Note: the PDK is modified. The flow below ran on IHP SG13G2 with a modified .lib file, in which the cells' delays, pin capacitances and power were randomly rescaled. The results are therefore not those of the original IHP SG13G2. The other PDK files (.lef, .gds, wire RC) are unchanged.

[src/rtl/ser_pkg.sv]
// Shared definitions for the serial transmit/detect path: FSM state
// encoding, the line idle level and the default bit-period divider.
package ser_pkg;

  typedef enum logic [1:0] {
    IDLE   = 2'd0,
    SHIFT  = 2'd1,
    PARITY = 2'd2
  } ser_tx_state_t;

  localparam logic SER_IDLE_LVL    = 1'b0;
  localparam int   SER_DIV_DEFAULT = 3;

endpackage

[src/rtl/ser_tick_gen.sv]
// Bit-period divider: counts 0..DIV-1 while enabled and flags the last
// cycle of each period with tick. A synchronous clear restarts the period.
module ser_tick_gen
  import ser_pkg::*;
#(
  parameter int DIV = SER_DIV_DEFAULT
) (
  input  logic clk,
  input  logic rst,
  input  logic en,
  input  logic clr,
  output logic tick
);

  localparam int            CW      = (DIV > 1) ? $clog2(DIV) : 1;
  localparam logic [CW-1:0] CNT_MAX = CW'(DIV - 1);

  logic [CW-1:0] count;

  assign tick = en && (count == CNT_MAX);

  // Period counter, wraps to zero on tick so periods run back to back
  always_ff @(posedge clk or posedge rst) begin
    if (rst) begin
      count <= '0;
    end else if (clr) begin
      count <= '0;
    end else if (en) begin
      count <= tick ? '0 : count + CW'(1);
    end
  end

endmodule

[src/rtl/ser_tx_frame.sv]
// Parallel-in, serial-out frame transmitter. Words are accepted over a
// valid/ready handshake and shifted out MSB-first, DIV cycles per bit,
// with a one-cycle bit_stb at the start of each bit period.
// Optional feature: define SER_TX_PARITY_EN to append an even parity bit.
module ser_tx_frame
  import ser_pkg::*;
#(
  parameter int DATA_W = 8,
  parameter int DIV    = SER_DIV_DEFAULT
) (
  input  logic              clk,
  input  logic              rst,
  input  logic [DATA_W-1:0] din,
  input  logic              din_valid,
  output logic              din_ready,
  output logic              ser_out,
  output logic              bit_stb,
  output logic              busy,
  output logic              frame_done
);

  localparam int            IW       = $clog2(DATA_W);
  localparam logic [IW-1:0] IDX_LAST = IW'(DATA_W - 1);

  ser_tx_state_t     state, state_n;
  logic [DATA_W-1:0] shreg, shreg_n;
  logic [IW-1:0]     idx, idx_n;
  logic              stb_n;
  logic              done_n;
  logic              tick;
  logic              accept;
  logic              last_bit;
  logic              frame_end;
`ifdef SER_TX_PARITY_EN
  logic              par, par_n;
`endif

  ser_tick_gen #(.DIV(DIV)) u_tick (
    .clk  (clk),
    .rst  (rst),
    .en   (busy),
    .clr  (accept),
    .tick (tick)
  );

  // The line bit is simply the top of the shift register, which is
  // loaded with the idle level whenever no frame is in flight.
  assign ser_out = shreg[DATA_W-1];
  assign busy    = (state != IDLE);

`ifdef SER_TX_PARITY_EN
  assign last_bit = (state == PARITY);
`else
  assign last_bit = (state == SHIFT) && (idx == IDX_LAST);
`endif

  // Ready in IDLE and in the final cycle of a frame so frames can stream
  assign frame_end = tick && last_bit;
  assign din_ready = !rst && ((state == IDLE) || frame_end);
  assign accept    = din_valid && din_ready;

  // Next-state and datapath: advance bits on tick, finish or reload at frame end
  always_comb begin
    state_n = state;
    shreg_n = shreg;
    idx_n   = idx;
    stb_n   = 1'b0;
    done_n  = 1'b0;
`ifdef SER_TX_PARITY_EN
    par_n   = par;
`endif
    case (state)
      SHIFT: begin
        if (tick && (idx != IDX_LAST)) begin
          shreg_n = shreg << 1;
          idx_n   = idx + IW'(1);
          stb_n   = 1'b1;
        end
`ifdef SER_TX_PARITY_EN
        else if (tick) begin
          state_n = PARITY;
          shreg_n = {par, {(DATA_W-1){1'b0}}};
          stb_n   = 1'b1;
        end
`endif
      end
      default: ;
    endcase
    if (frame_end) begin
      done_n  = 1'b1;
      state_n = IDLE;
      shreg_n = {DATA_W{SER_IDLE_LVL}};
      idx_n   = '0;
    end
    if (accept) begin
      state_n = SHIFT;
      shreg_n = din;
      idx_n   = '0;
      stb_n   = 1'b1;
`ifdef SER_TX_PARITY_EN
      par_n   = ^din;
`endif
    end
  end

  // State and datapath registers, cleared immediately on reset
  always_ff @(posedge clk or posedge rst) begin
    if (rst) begin
      state      <= IDLE;
      shreg      <= {DATA_W{SER_IDLE_LVL}};
      idx        <= '0;
      bit_stb    <= 1'b0;
      frame_done <= 1'b0;
`ifdef SER_TX_PARITY_EN
      par        <= 1'b0;
`endif
    end else begin
      state      <= state_n;
      shreg      <= shreg_n;
      idx        <= idx_n;
      bit_stb    <= stb_n;
      frame_done <= done_n;
`ifdef SER_TX_PARITY_EN
      par        <= par_n;
`endif
    end
  end

endmodule

[config.mk]
export PLATFORM = ihp-sg13g2
export DESIGN_NAME = ser_tx_frame
export DESIGN_NICKNAME = d
export VERILOG_FILES = /design/src/rtl/ser_pkg.sv /design/src/rtl/ser_tick_gen.sv /design/src/rtl/ser_tx_frame.sv
export SDC_FILE = /design/constraint.sdc
export NUM_CORES = 1
export LEC_CHECK = 0
export BUFFER_PORTS_ARGS = -buffer_cell sg13g2_buf_2
export CAP_MARGIN = 10
export CORE_AREA = 25 25 88 91
export DETAILED_ROUTE_END_ITERATION = 8
export DIE_AREA = 0 0 113 116
export LIB_FILES = /design/modified/sg13g2_stdcell_typ_1p20V_25C.lib
export RECOVER_POWER = 50
export REMOVE_ABC_BUFFERS = 1
export SYNTH_ARGS = -nofsm -noshare
export SYNTH_HDL_FRONTEND = slang
export SYNTH_HIERARCHICAL = 1
export SYNTH_SLANG_ARGS = --single-unit
[constraint.sdc]
create_clock -name clk -period 1.15 [get_ports clk]
set_input_delay 0.0575 -clock clk [delete_from_list [all_inputs] [get_ports clk]]
set_output_delay 0.0575 -clock clk [all_outputs]
set_load 0.1 [all_outputs]
[ihp-sg13g2_excerpts/config.mk]
# From ihp-sg13g2/config.mk (excerpt)
# A value set with ?= is a default, which the design's own settings replace.
export DONT_USE_CELLS += \
sg13g2_lgcp_1 \
sg13g2_sighold \
sg13g2_slgcp_1 \
sg13g2_dfrbp_2
export CORE_MARGIN ?= 17.5
export PLACE_DENSITY ?= 0.65
export MIN_ROUTING_LAYER    ?= Metal2
export MAX_ROUTING_LAYER    ?= Metal5
[ihp-sg13g2_excerpts/tech.lef]
# From ihp-sg13g2/lef/sg13g2_tech.lef (excerpt)
LAYER Metal1
  TYPE ROUTING ;
  DIRECTION HORIZONTAL ;
  PITCH 0.42 ;
  WIDTH 0.16 ;
END Metal1
LAYER Metal2
  TYPE ROUTING ;
  DIRECTION VERTICAL ;
  PITCH 0.48 ;
  WIDTH 0.20 ;
END Metal2
LAYER Metal3
  TYPE ROUTING ;
  DIRECTION HORIZONTAL ;
  PITCH 0.42 ;
  WIDTH 0.20 ;
END Metal3
LAYER Metal4
  TYPE ROUTING ;
  DIRECTION VERTICAL ;
  PITCH 0.48 ;
  WIDTH 0.20 ;
END Metal4
LAYER Metal5
  TYPE ROUTING ;
  DIRECTION HORIZONTAL ;
  PITCH 0.42 ;
  WIDTH 0.20 ;
END Metal5
# From ihp-sg13g2/lef/sg13g2_stdcell.lef (excerpt)
SITE CoreSite
  CLASS CORE ;
  SIZE 0.48 BY 3.78 ;
END CoreSite
[ihp-sg13g2_excerpts/setRC.tcl]
# From ihp-sg13g2/setRC.tcl (excerpt)
# kohm/um and pF/um, for estimates until the routed wires are extracted.
set_layer_rc -layer Metal2 -resistance 2.53519E-03 -capacitance 1.69121E-04
set_layer_rc -layer Metal3 -resistance 1.54329E-03 -capacitance 1.82832E-04
set_layer_rc -layer Metal4 -resistance 6.31424E-04 -capacitance 1.66454E-04
set_layer_rc -layer Metal5 -resistance 6.84051E-04 -capacitance 8.57431E-05
set_wire_rc -signal -resistance 2.07259E-03 -capacitance 1.73072E-04
set_wire_rc -clock -resistance 2.48603E-03 -capacitance 1.44812E-04
[ihp-sg13g2_excerpts/modified/cells.lib]
/* Modified .lib (not the original IHP SG13G2 values) */
/* An excerpt, not the whole library; the values are the modified ones that the flow read. It holds,
   for a selection of cell families, the type with the most instances after synthesis. It also
   covers part of the worst setup path after synthesis. Delay tables are given for some arcs of that
   path, cut to the rows and columns near its slews and loads. Further tables are examples, with
   their first few index points only. Other cells, attributes and tables are omitted. */
/* /design/modified/sg13g2_stdcell_typ_1p20V_25C.lib (modified) */
library (sg13g2_stdcell_typ_1p20V_25C) {
  delay_model : table_lookup;
  capacitive_load_unit (1,pf);
  leakage_power_unit : "1pW";
  time_unit : "1ns";
  voltage_unit : "1V";
  nom_voltage : 1.2;
  power_lut_template (POWER_7x7ds1) {
    variable_1 : input_transition_time;
    variable_2 : total_output_net_capacitance;
  }
  lu_table_template (TIMING_DELAY_7x7ds1) {
    variable_1 : input_net_transition;
    variable_2 : total_output_net_capacitance;
  }
  power_lut_template (passive_POWER_7x1ds1) {
    variable_1 : input_transition_time;
  }
  cell (sg13g2_a21oi_1) {
    area : 9.072;
    pin (Y) {
      direction : "output";
      function : "!((A1*A2)+B1)";
      max_capacitance : 0.3;
      timing () {
        related_pin : "A2";
        timing_sense : negative_unate;
        timing_type : combinational;
        cell_rise (TIMING_DELAY_7x7ds1) {
          index_1 ("0.0186, 0.0966");
          index_2 ("0.0648, 0.108");
          values ( \
            "0.468831, 0.743427", \
            "0.505435, 0.780459" \
          );
        }
      }
    }
    pin (A1) {
      direction : "input";
      capacitance : 0.00316462;
    }
    pin (A2) {
      direction : "input";
      capacitance : 0.00320196;
    }
    pin (B1) {
      direction : "input";
      capacitance : 0.0030222;
    }
  }
  cell (sg13g2_a22oi_1) {
    area : 10.8486;
    cell_leakage_power : 149.974;
    pin (Y) {
      direction : "output";
      function : "!((A1*A2)+(B1*B2))";
      max_capacitance : 0.3;
      internal_power () {
        related_pin : "B2";
        rise_power (POWER_7x7ds1) {
          index_1 ("0.0186, 0.0966");
          index_2 ("0.001, 0.0234");
          values ( \
            "0.00242259, 0.00265135", \
            "0.00217468, 0.00243967" \
          );
        }
      }
    }
    pin (A1) {
      direction : "input";
      capacitance : 0.00325879;
    }
    pin (A2) {
      direction : "input";
      capacitance : 0.00325047;
    }
    pin (B1) {
      direction : "input";
      capacitance : 0.00318976;
    }
    pin (B2) {
      direction : "input";
      capacitance : 0.00316616;
    }
  }
  cell (sg13g2_and2_1) {
    area : 9.072;
    cell_leakage_power : 310.999;
    pin (X) {
      direction : "output";
      function : "(A*B)";
      max_capacitance : 0.3;
      timing () {
        related_pin : "A";
        timing_sense : positive_unate;
        timing_type : combinational;
        cell_rise (TIMING_DELAY_7x7ds1) {
          index_1 ("0.0186, 0.0966, 0.174");
          index_2 ("0.001, 0.0234");
          values ( \
            "0.053038, 0.108066", \
            "0.0787898, 0.134596", \
            "0.0956888, 0.152156" \
          );
        }
      }
    }
    pin (A) {
      direction : "input";
      capacitance : 0.00279682;
    }
    pin (B) {
      direction : "input";
      capacitance : 0.00278973;
    }
  }
  cell (sg13g2_buf_4) {
    area : 14.5152;
    cell_leakage_power : 492.537;
    pin (X) {
      direction : "output";
      function : "A";
      max_capacitance : 1.2;
      timing () {
        related_pin : "A";
        timing_sense : positive_unate;
        timing_type : combinational;
        cell_rise (TIMING_DELAY_7x7ds1) {
          index_1 ("0.0186, 0.0966, 0.174");
          index_2 ("0.001, 0.0936");
          values ( \
            "0.0488953, 0.101066", \
            "0.0776678, 0.130654", \
            "0.0980276, 0.15272" \
          );
        }
      }
    }
    pin (A) {
      direction : "input";
      capacitance : 0.00492386;
    }
  }
  cell (sg13g2_dfrbpq_1) {
    area : 48.9888;
    cell_leakage_power : 551.357;
    pin (Q) {
      direction : "output";
      function : "IQ";
      max_capacitance : 0.3;
      timing () {
        related_pin : "CLK";
        timing_sense : non_unate;
        timing_type : rising_edge;
        cell_rise (TIMING_DELAY_7x7ds1) {
          index_1 ("0.0186, 0.0966, 0.174");
          index_2 ("0.108, 0.18, 0.3");
          values ( \
            "0.33765, 0.485041, 0.73058", \
            "0.365758, 0.513243, 0.759262", \
            "0.384619, 0.532046, 0.779094" \
          );
        }
      }
    }
    pin (CLK) {
      direction : "input";
      capacitance : 0.00315744;
      internal_power () {
        rise_power (passive_POWER_7x1ds1) {
          index_1 ("0.0186, 0.0966");
          values ( \
            "0.00872697, 0.0084218" \
          );
        }
      }
    }
    pin (D) {
      direction : "input";
      capacitance : 0.00161837;
    }
    pin (RESET_B) {
      direction : "input";
      capacitance : 0.00579879;
    }
    ff (IQ,IQN) {
      clear : "RESET_B'";
      clocked_on : "CLK";
      next_state : "D";
    }
  }
  cell (sg13g2_inv_1) {
    area : 5.4432;
    cell_leakage_power : 143.647;
    pin (Y) {
      direction : "output";
      function : "!(A)";
      max_capacitance : 0.3;
      timing () {
        related_pin : "A";
        timing_sense : negative_unate;
        timing_type : combinational;
        cell_rise (TIMING_DELAY_7x7ds1) {
          index_1 ("0.0186, 0.0966, 0.174");
          index_2 ("0.001, 0.0234, 0.039");
          values ( \
            "0.0164518, 0.0679175, 0.10251", \
            "0.0318667, 0.101903, 0.137874", \
            "0.0395674, 0.128824, 0.16899" \
          );
        }
      }
    }
    pin (A) {
      direction : "input";
      capacitance : 0.00306817;
    }
  }
  cell (sg13g2_mux2_1) {
    area : 18.144;
    cell_leakage_power : 261.119;
    pin (X) {
      direction : "output";
      function : "(!S*A0)+(S*A1)";
      max_capacitance : 0.3;
      timing () {
        related_pin : "A0";
        timing_sense : positive_unate;
        timing_type : combinational;
        cell_rise (TIMING_DELAY_7x7ds1) {
          index_1 ("0.0186, 0.0966, 0.174");
          index_2 ("0.001, 0.0234");
          values ( \
            "0.0637652, 0.120764", \
            "0.0924288, 0.149696", \
            "0.111934, 0.169922" \
          );
        }
      }
    }
    pin (A0) {
      direction : "input";
      capacitance : 0.0030308;
    }
    pin (A1) {
      direction : "input";
      capacitance : 0.00314422;
    }
    pin (S) {
      direction : "input";
      capacitance : 0.00550484;
    }
  }
  cell (sg13g2_nand2_1) {
    area : 7.2576;
    cell_leakage_power : 144.617;
    pin (Y) {
      direction : "output";
      function : "!(A*B)";
      max_capacitance : 0.3;
      timing () {
        related_pin : "B";
        timing_sense : negative_unate;
        timing_type : combinational;
        cell_fall (TIMING_DELAY_7x7ds1) {
          index_1 ("0.174, 0.3294, 0.6408");
          index_2 ("0.001, 0.0234");
          values ( \
            "0.0480813, 0.127633", \
            "0.0600165, 0.160931", \
            "0.0758713, 0.212742" \
          );
        }
      }
    }
    pin (A) {
      direction : "input";
      capacitance : 0.00288593;
    }
    pin (B) {
      direction : "input";
      capacitance : 0.00297812;
    }
  }
  cell (sg13g2_nor2_1) {
    area : 7.2576;
    cell_leakage_power : 160.042;
    pin (Y) {
      direction : "output";
      function : "!(A+B)";
      max_capacitance : 0.3;
      timing () {
        related_pin : "B";
        timing_sense : negative_unate;
        timing_type : combinational;
        cell_rise (TIMING_DELAY_7x7ds1) {
          index_1 ("0.0186, 0.0966, 0.174");
          index_2 ("0.001, 0.0234");
          values ( \
            "0.0241017, 0.114161", \
            "0.0396564, 0.138168", \
            "0.0480585, 0.160785" \
          );
        }
      }
    }
    pin (A) {
      direction : "input";
      capacitance : 0.00361841;
    }
    pin (B) {
      direction : "input";
      capacitance : 0.00347368;
    }
  }
  cell (sg13g2_o21ai_1) {
    area : 9.072;
    cell_leakage_power : 129.173;
    pin (Y) {
      direction : "output";
      function : "!((A1+A2)*B1)";
      max_capacitance : 0.3;
      timing () {
        related_pin : "A1";
        timing_sense : negative_unate;
        timing_type : combinational;
        cell_rise (TIMING_DELAY_7x7ds1) {
          index_1 ("0.0186, 0.0966");
          index_2 ("0.001, 0.0234, 0.039");
          values ( \
            "0.0695152, 0.232572, 0.344223", \
            "0.0991622, 0.266273, 0.378219" \
          );
        }
      }
      internal_power () {
        related_pin : "B1";
        rise_power (POWER_7x7ds1) {
          index_1 ("0.0186, 0.0966, 0.174");
          index_2 ("0.001, 0.0234");
          values ( \
            "0.00212315, 0.002767", \
            "0.00193088, 0.00247109", \
            "0.00211677, 0.00228974" \
          );
        }
      }
    }
    pin (A1) {
      direction : "input";
      capacitance : 0.00313554;
    }
    pin (A2) {
      direction : "input";
      capacitance : 0.00310676;
    }
    pin (B1) {
      direction : "input";
      capacitance : 0.00298496;
    }
  }
}
# results with the modified .lib
# Word level (Yosys, flattened, before mapping)
# Cells that the tools add are included.
[word_totals] register_bits=17 latch_bits=0 ramBits=0 mem_bits_ro=0 output_inout_bits=5 wordCells=44 memories=0
[op_classes] addsub=2 multipliers=0 n_div=0 n_lt_le_gt_ge=0 eq_ne=4 shift=0 muxes=17 n_bitwise=0 reduce_logical=15
[ops] op="$mux W8" n=4
[ops] op="$mux W3" n=4
[ops] op="$mux W2" n=5
[ops] op="$logic_and A1 B1 Y1" n=6
[ops] op="$reduce_bool A2 Y1" n=3
[ops] op="$reduce_bool A3 Y1" n=2
[ops] op="$mux W1" n=4
[ops] op="$add A3 B1 Y3 const B" n=1
[ops] op="$eq A3 B3 Y1 const B" n=1
[ops] op="$ne A3 B3 Y1 const B" n=1
[ops] op="$add A2 B1 Y2 const B" n=1
[ops] op="$eq A2 B1 Y1 const B" n=1
[ops] op="$eq A2 B2 Y1 const B" n=1
[ops] op="$logic_not A2 Y1" n=1
[ops] op="$reduce_and A2 Y1" n=1
[ops] op="$logic_not A1 Y1" n=1
[ops] op="$logic_or A1 B1 Y1" n=1

# Logic depth before layout (Yosys ltp)
[logic_depth] word_depth=8 mapped_depth=8

# Cells and area by module
# The synthesis kept the hierarchy.
[modules_own_cells] module="ser_tx_frame" n_inst=1 cells_per_inst=68 area_per_inst_um2=1171.8 seq_area_each_um2=685.8
[modules_own_cells] module="ser_tick_gen" n_inst=1 cells_per_inst=11 area_per_inst_um2=183.3 seq_area_each_um2=98.0

# Worst setup path before layout
# OpenSTA, ideal clock, no wires.
[synth_timing] path_kind="register to output" start="reg state[0]" end="out din_ready" t_arrival_ns=1.416 setup_slack_ns=-0.323 stages_incl_launch_ff=5 path_buffers=0 cell_sequence="dfrbpq_1 -> nand2_1 -> nor2_1 -> nand4_1 -> a21oi_1"
[synth_between] elab_chain_len=5
[synth_lines] element="start: declaration" line="ser_tx_frame.sv:25" text="ser_tx_state_t state, state_n;"
[synth_lines] element="start signal: assignment" line="ser_tx_frame.sv:118" text="state <= state_n;"
[synth_lines] element="$reduce_bool A2 Y1" line="ser_tx_frame.sv:49" text="assign busy = (state != IDLE);"
[synth_lines] element="$logic_and A1 B1 Y1" line="ser_tick_gen.sv:20" text="assign tick = en && (count == CNT_MAX);"
[synth_lines] element="named net tick" line="ser_tx_frame.sv:30" text="logic tick;"
[synth_lines] element="$logic_and A1 B1 Y1" line="ser_tx_frame.sv:58" text="assign frame_end = tick && last_bit;"
[synth_lines] element="$logic_or A1 B1 Y1" line="ser_tx_frame.sv:59" text="assign din_ready = !rst && ((state == IDLE) || frame_end);"
[synth_lines] element="$logic_and A1 B1 Y1" line="ser_tx_frame.sv:59"
[synth_lines] element="end: declaration" line="ser_tx_frame.sv:15" text="output logic din_ready,"
# The timed path passes the listed nets, and every way through them passes these cells.

# Worst setup path in the final report
[layout_timing] start="reg u_tick.count[1]" end="out din_ready"
[layout_between] elab_chain_len=5
[layout_lines] element="start: declaration" line="ser_tick_gen.sv:18" text="logic [CW-1:0] count;"
[layout_lines] element="start signal: assignment" line="ser_tick_gen.sv:29" text="count <= tick ? '0 : count + CW'(1);"
[layout_lines] element="$eq A2 B2 Y1" line="ser_tick_gen.sv:20"
[layout_lines] element="$logic_and A1 B1 Y1" line="ser_tick_gen.sv:20"
[layout_lines] element="named net tick" line="ser_tx_frame.sv:30"
[layout_lines] element="$logic_and A1 B1 Y1" line="ser_tx_frame.sv:58"
[layout_lines] element="$logic_or A1 B1 Y1" line="ser_tx_frame.sv:59"
[layout_lines] element="$logic_and A1 B1 Y1" line="ser_tx_frame.sv:59"
# The timed path passes the listed nets, and every way through them passes these cells.

# Cells and area after synthesis, for the excerpt's cell types
[synth_cells_by_type] cell="dfrbpq_1" n=16 total_area_um2=783.8
[synth_cells_by_type] cell="o21ai_1" n=12 total_area_um2=108.9
[synth_cells_by_type] cell="inv_1" n=10 total_area_um2=54.4
[synth_cells_by_type] cell="a22oi_1" n=8 total_area_um2=86.8
[synth_cells_by_type] cell="nand2_1" n=6 total_area_um2=43.5
[synth_cells_by_type] cell="nor2_1" n=4 total_area_um2=29.0
[synth_cells_by_type] cell="a21oi_1" n=3 total_area_um2=27.2
[synth_cells_by_type] cell="mux2_1" n=2 total_area_um2=36.3
[synth_cells_by_type] cell="and2_1" n=2 total_area_um2=18.1
[synth_cells_by_type] cell="buf_4" n=1 total_area_um2=14.5
[synth_cells_by_type] cell="other types (10)" n=15 total_area_um2=152.4
[synth_cells_by_type] cell="total" n=79 total_area_um2=1355.1

# Cell delays on the worst setup path before layout
# OpenSTA, ideal clock, no wires.
[synth_launch] path_kind="register to output" launch_clk_at_ns=0.0000
[synth_path_arcs] cell="dfrbpq_1" pins="CLK to Q" edges="rise to rise" input_slew_ns=0.0000 fanout=16 load_cap_pF=0.1488 arc_delay_ns=0.4144
[synth_path_arcs] cell="nand2_1" pins="B to Y" edges="rise to fall" input_slew_ns=0.4486 fanout=1 load_cap_pF=0.0034 arc_delay_ns=0.0783
[synth_path_arcs] cell="nor2_1" pins="B to Y" edges="fall to rise" input_slew_ns=0.0539 fanout=6 load_cap_pF=0.0188 arc_delay_ns=0.1057
[synth_path_arcs] cell="nand4_1" pins="D to Y" edges="rise to fall" input_slew_ns=0.1173 fanout=2 load_cap_pF=0.0060 arc_delay_ns=0.1004
[synth_path_arcs] cell="a21oi_1" pins="A2 to Y" edges="fall to rise" input_slew_ns=0.0698 fanout=1 load_cap_pF=0.1000 arc_delay_ns=0.7168
[synth_capture] t_arrival_ns=1.4156 t_required_ns=1.0925 setup_slack_ns=-0.3231

# results with the modified .lib
==> reports/qor.yml <==
logic_synthesis:
  synthesis.area_sq_um: 1360
  yosys.area.top_type: "dfrbpq_1"
  syn_avg_cell_area_sq_um: 17.2
  yosysUniqueCellTypes: 20
  yosys.cell_count.top_type: "dfrbpq_1"
  synthXorXnorAreaFrac_pct: 0
  yosysWarnings: 4
  ys.flop_type: "dfrbpq_1"
  synth_area_leaders: "dfrbpq_1 58%, o21ai_1 8.0%, a22oi_1 6.4%, inv_1 4.0%, nand2_1 3.2%"
  postSynthCellCount: 79
  synth_seq_cells: 16
  synth_commonest_cells: "16 x dfrbpq_1, 12 x o21ai_1, 10 x inv_1, 8 x a22oi_1, 6 x nand2_1"
  ys_seq_area_share_pct: 57.8
  synth_compound_area_share_pct: 17.4
  synth_comb_area_leader: "compound AO/OA/AOI/OAI gates"
  synthMuxAreaShare_pct: 2.68
  yosysTopAreaCellShare_pct: 57.8
  synthSimpleGateAreaFrac_pct: 15.9
placed_design:
  hpwlAfterDp_um: 1820
  placed_area_sq_um: 1510
  io_buffers: 15
  place.gp.congestion: 0.483
sta:
  finalMaxSlewViolations: 0
  setup-violations-final: 0
  grt_setup_unrepaired: "false"
  fmax_mhz: 1120
  hold_ws_ns: 0.0497
  fin_crit_ns: 0.896
  fin_skew_ns: 0.00622
  fanout_violations: 0
  finalHoldViolCount: 0
  slew_headroom_pct: 88.4
  tightest_slew_ns: 0.291
  tns_ns: 0
  fin_crit_sh_pct: 77.9
cts:
  cts_made_buffers: 5
  cts.clk_slew.worst_paths_ns: 0.04
  ctsLongestPathBuffers: 2
  cts_tree: "built"
  cts_root_buf: "buf_2"
  cts_setup_buffers: 0
  cts_resized: 0
  clk_latency_ns: 0.13
  h-tree-depth: 2
  cts_hold_repair.buffers: 0
  clock_sinks: 16
setup_path:
  startpoint_type: "register"
  crit_chain: "nand2_1 -> nor2_1 -> nand4_1 -> a21oi_1 -> buf_2"
  critPathMaxStageDelay_ns: 0.16
  cp_top_family: "simple AND/OR/NAND/NOR gates"
  worstSetupPathType: "register to primary output"
  critPathRequiredTime_ns: 1.09
  path_max_fanout: 6
  end_kind: "primary output"
  arrival_ns: 0.84
  path_buf_inv: 1
  crit_cells: 5
  r2r_slack_ns: 0.29
  rr_worst_depth: 7
  worst_path_max_delay_cell: "buf_2"
run:
  maxCapViolCount: 0
global_route:
  first_global_vias: 653
  antenna_found_initial: 0
  grt_pass1_wl_um: 3800
  overflow: 0
  grtUsageTotal_pct: 2.70
  grt_max_degree: 9
power:
  power.share.clock_pct: 15.2
  switching_share_pct: 31.2
  finalPower_uw: 1550
  internal-power_uw: 1060
  combPwrFrac_pct: 27.4
  switching_power_uw: 483
  p_seq_share_pct: 57.4
  peakVddDrop_mv: 8.54
  p_leak_uw: 0.192
  power.density_nw_per_um2: 1000
final_layout:
  nets: 115
  syn_to_final_growth_pct: 14.1
  nFillCells: 261
  fin_util_pct: 38.6
  antenna_cells: 0
  drive_above_1_share_pct: 21.6
  final_area_sq_um: 1550
drt:
  avgViaCountPerCell: 5.86
  dr.pass1.iters: 4
  wl_per_cell_um: 22.7
  drt_iter0_markers: 47
  drc_errors: 0
  route.final.wire_length_um: 2320
  ant_nets: 0
  vias: 598
floorplan:
  tap_cells: 0
  die_x_um: 113
  die_y_um: 116
  core-area_sq_um: 4010
  pin_count: 16
  fp-row-count: 17
  die_area_sq_um: 13100
  start_util_pct: 33.8
hold_path:
  hold_class: "input pin to register"
  min_path_cells: 3
outcome:
  status: "completed"
final cells by class:
cell class	count	area (sq um)	area share [%]
clock buffer	5	45.4	2.93
multi-input combinational	50	488	31.6
inverter	12	68.9	4.46
timing repair buffer	19	160	10.3
sequential	16	784	50.7
final timing paths:
kind                            startpoint         endpoint
setup / recovery           u_tick/count[1]        din_ready
hold / removal                   din_valid         state[0]
setup reg to reg           u_tick/count[1]         shreg[3]
hold reg to reg                     idx[2]       frame_done
max in group asynchronous              rst         shreg[1]
min in group asynchronous              rst  u_tick/count[0]
power groups by stage:
stage,Combinational [uW],Clock [uW],Sequential [uW]
floorplan,242,0,966
global placement,422,0,890
detailed placement,434,0,893
CTS,432,239,889
global route,475,259,904
finish,423,235,887
metrics by stage:
step,instances,setup WS (ns)
6_report,102,0.254
5_1_grt,102,0.168
4_1_cts,102,0.255
3_5_place_dp,97,0.313
3_3_place_gp,97,0.345
2_1_floorplan,78,-0.323
metal layers:
layer / routed length [um] / global-route usage, %
Metal2: 1240 / 6.72
Metal3: 1070 / 4.31
Metal4: 17 / 0
Metal5: 0 / 0
cell usage in the layout (no fill, tap or decap), types with 2 or more instances in the layout:
| cell | instances |
|---|---|
| nand2_1 | 6 |
| and2_1 | 2 |
| nor2_1 | 4 |
| a22oi_1 | 8 |
| mux2_1 | 2 |
| nand2b_1 | 3 |
| nand3_1 | 3 |
| dfrbpq_1 | 16 |
| buf_1 | 7 |
| o21ai_1 | 12 |
| inv_1 | 10 |
| a21oi_1 | 3 |
| inv_2 | 2 |
| buf_2 | 17 |
sequential cells by signal (all words and copies together), names as in the netlist:
| signal | flops |
|---|---|
| bit_stb | 1 |
| frame_done | 1 |
| idx | 3 |
| shreg | 8 |
| state | 1 |
| u_tick/count | 2 |
cell families after synthesis:
group / after synthesis
compound gates: 24
buf+inv: 13
flops: 16
mux: 2
simple gates: 24
worst register-to-register path, delay by kind of cell, from the launching register on:
| family | cells | stage delay, ns |
|---|---|---|
| AOI/OAI and AO/OA | 2 | 0.18 |
| and+or+nand+nor | 2 | 0.16 |
| DFF | 1 | 0.15 |
| buffers and inverters | 2 | 0.15 |
| muxes | 1 | 0.12 |
(Power assumes the default switching activity.)
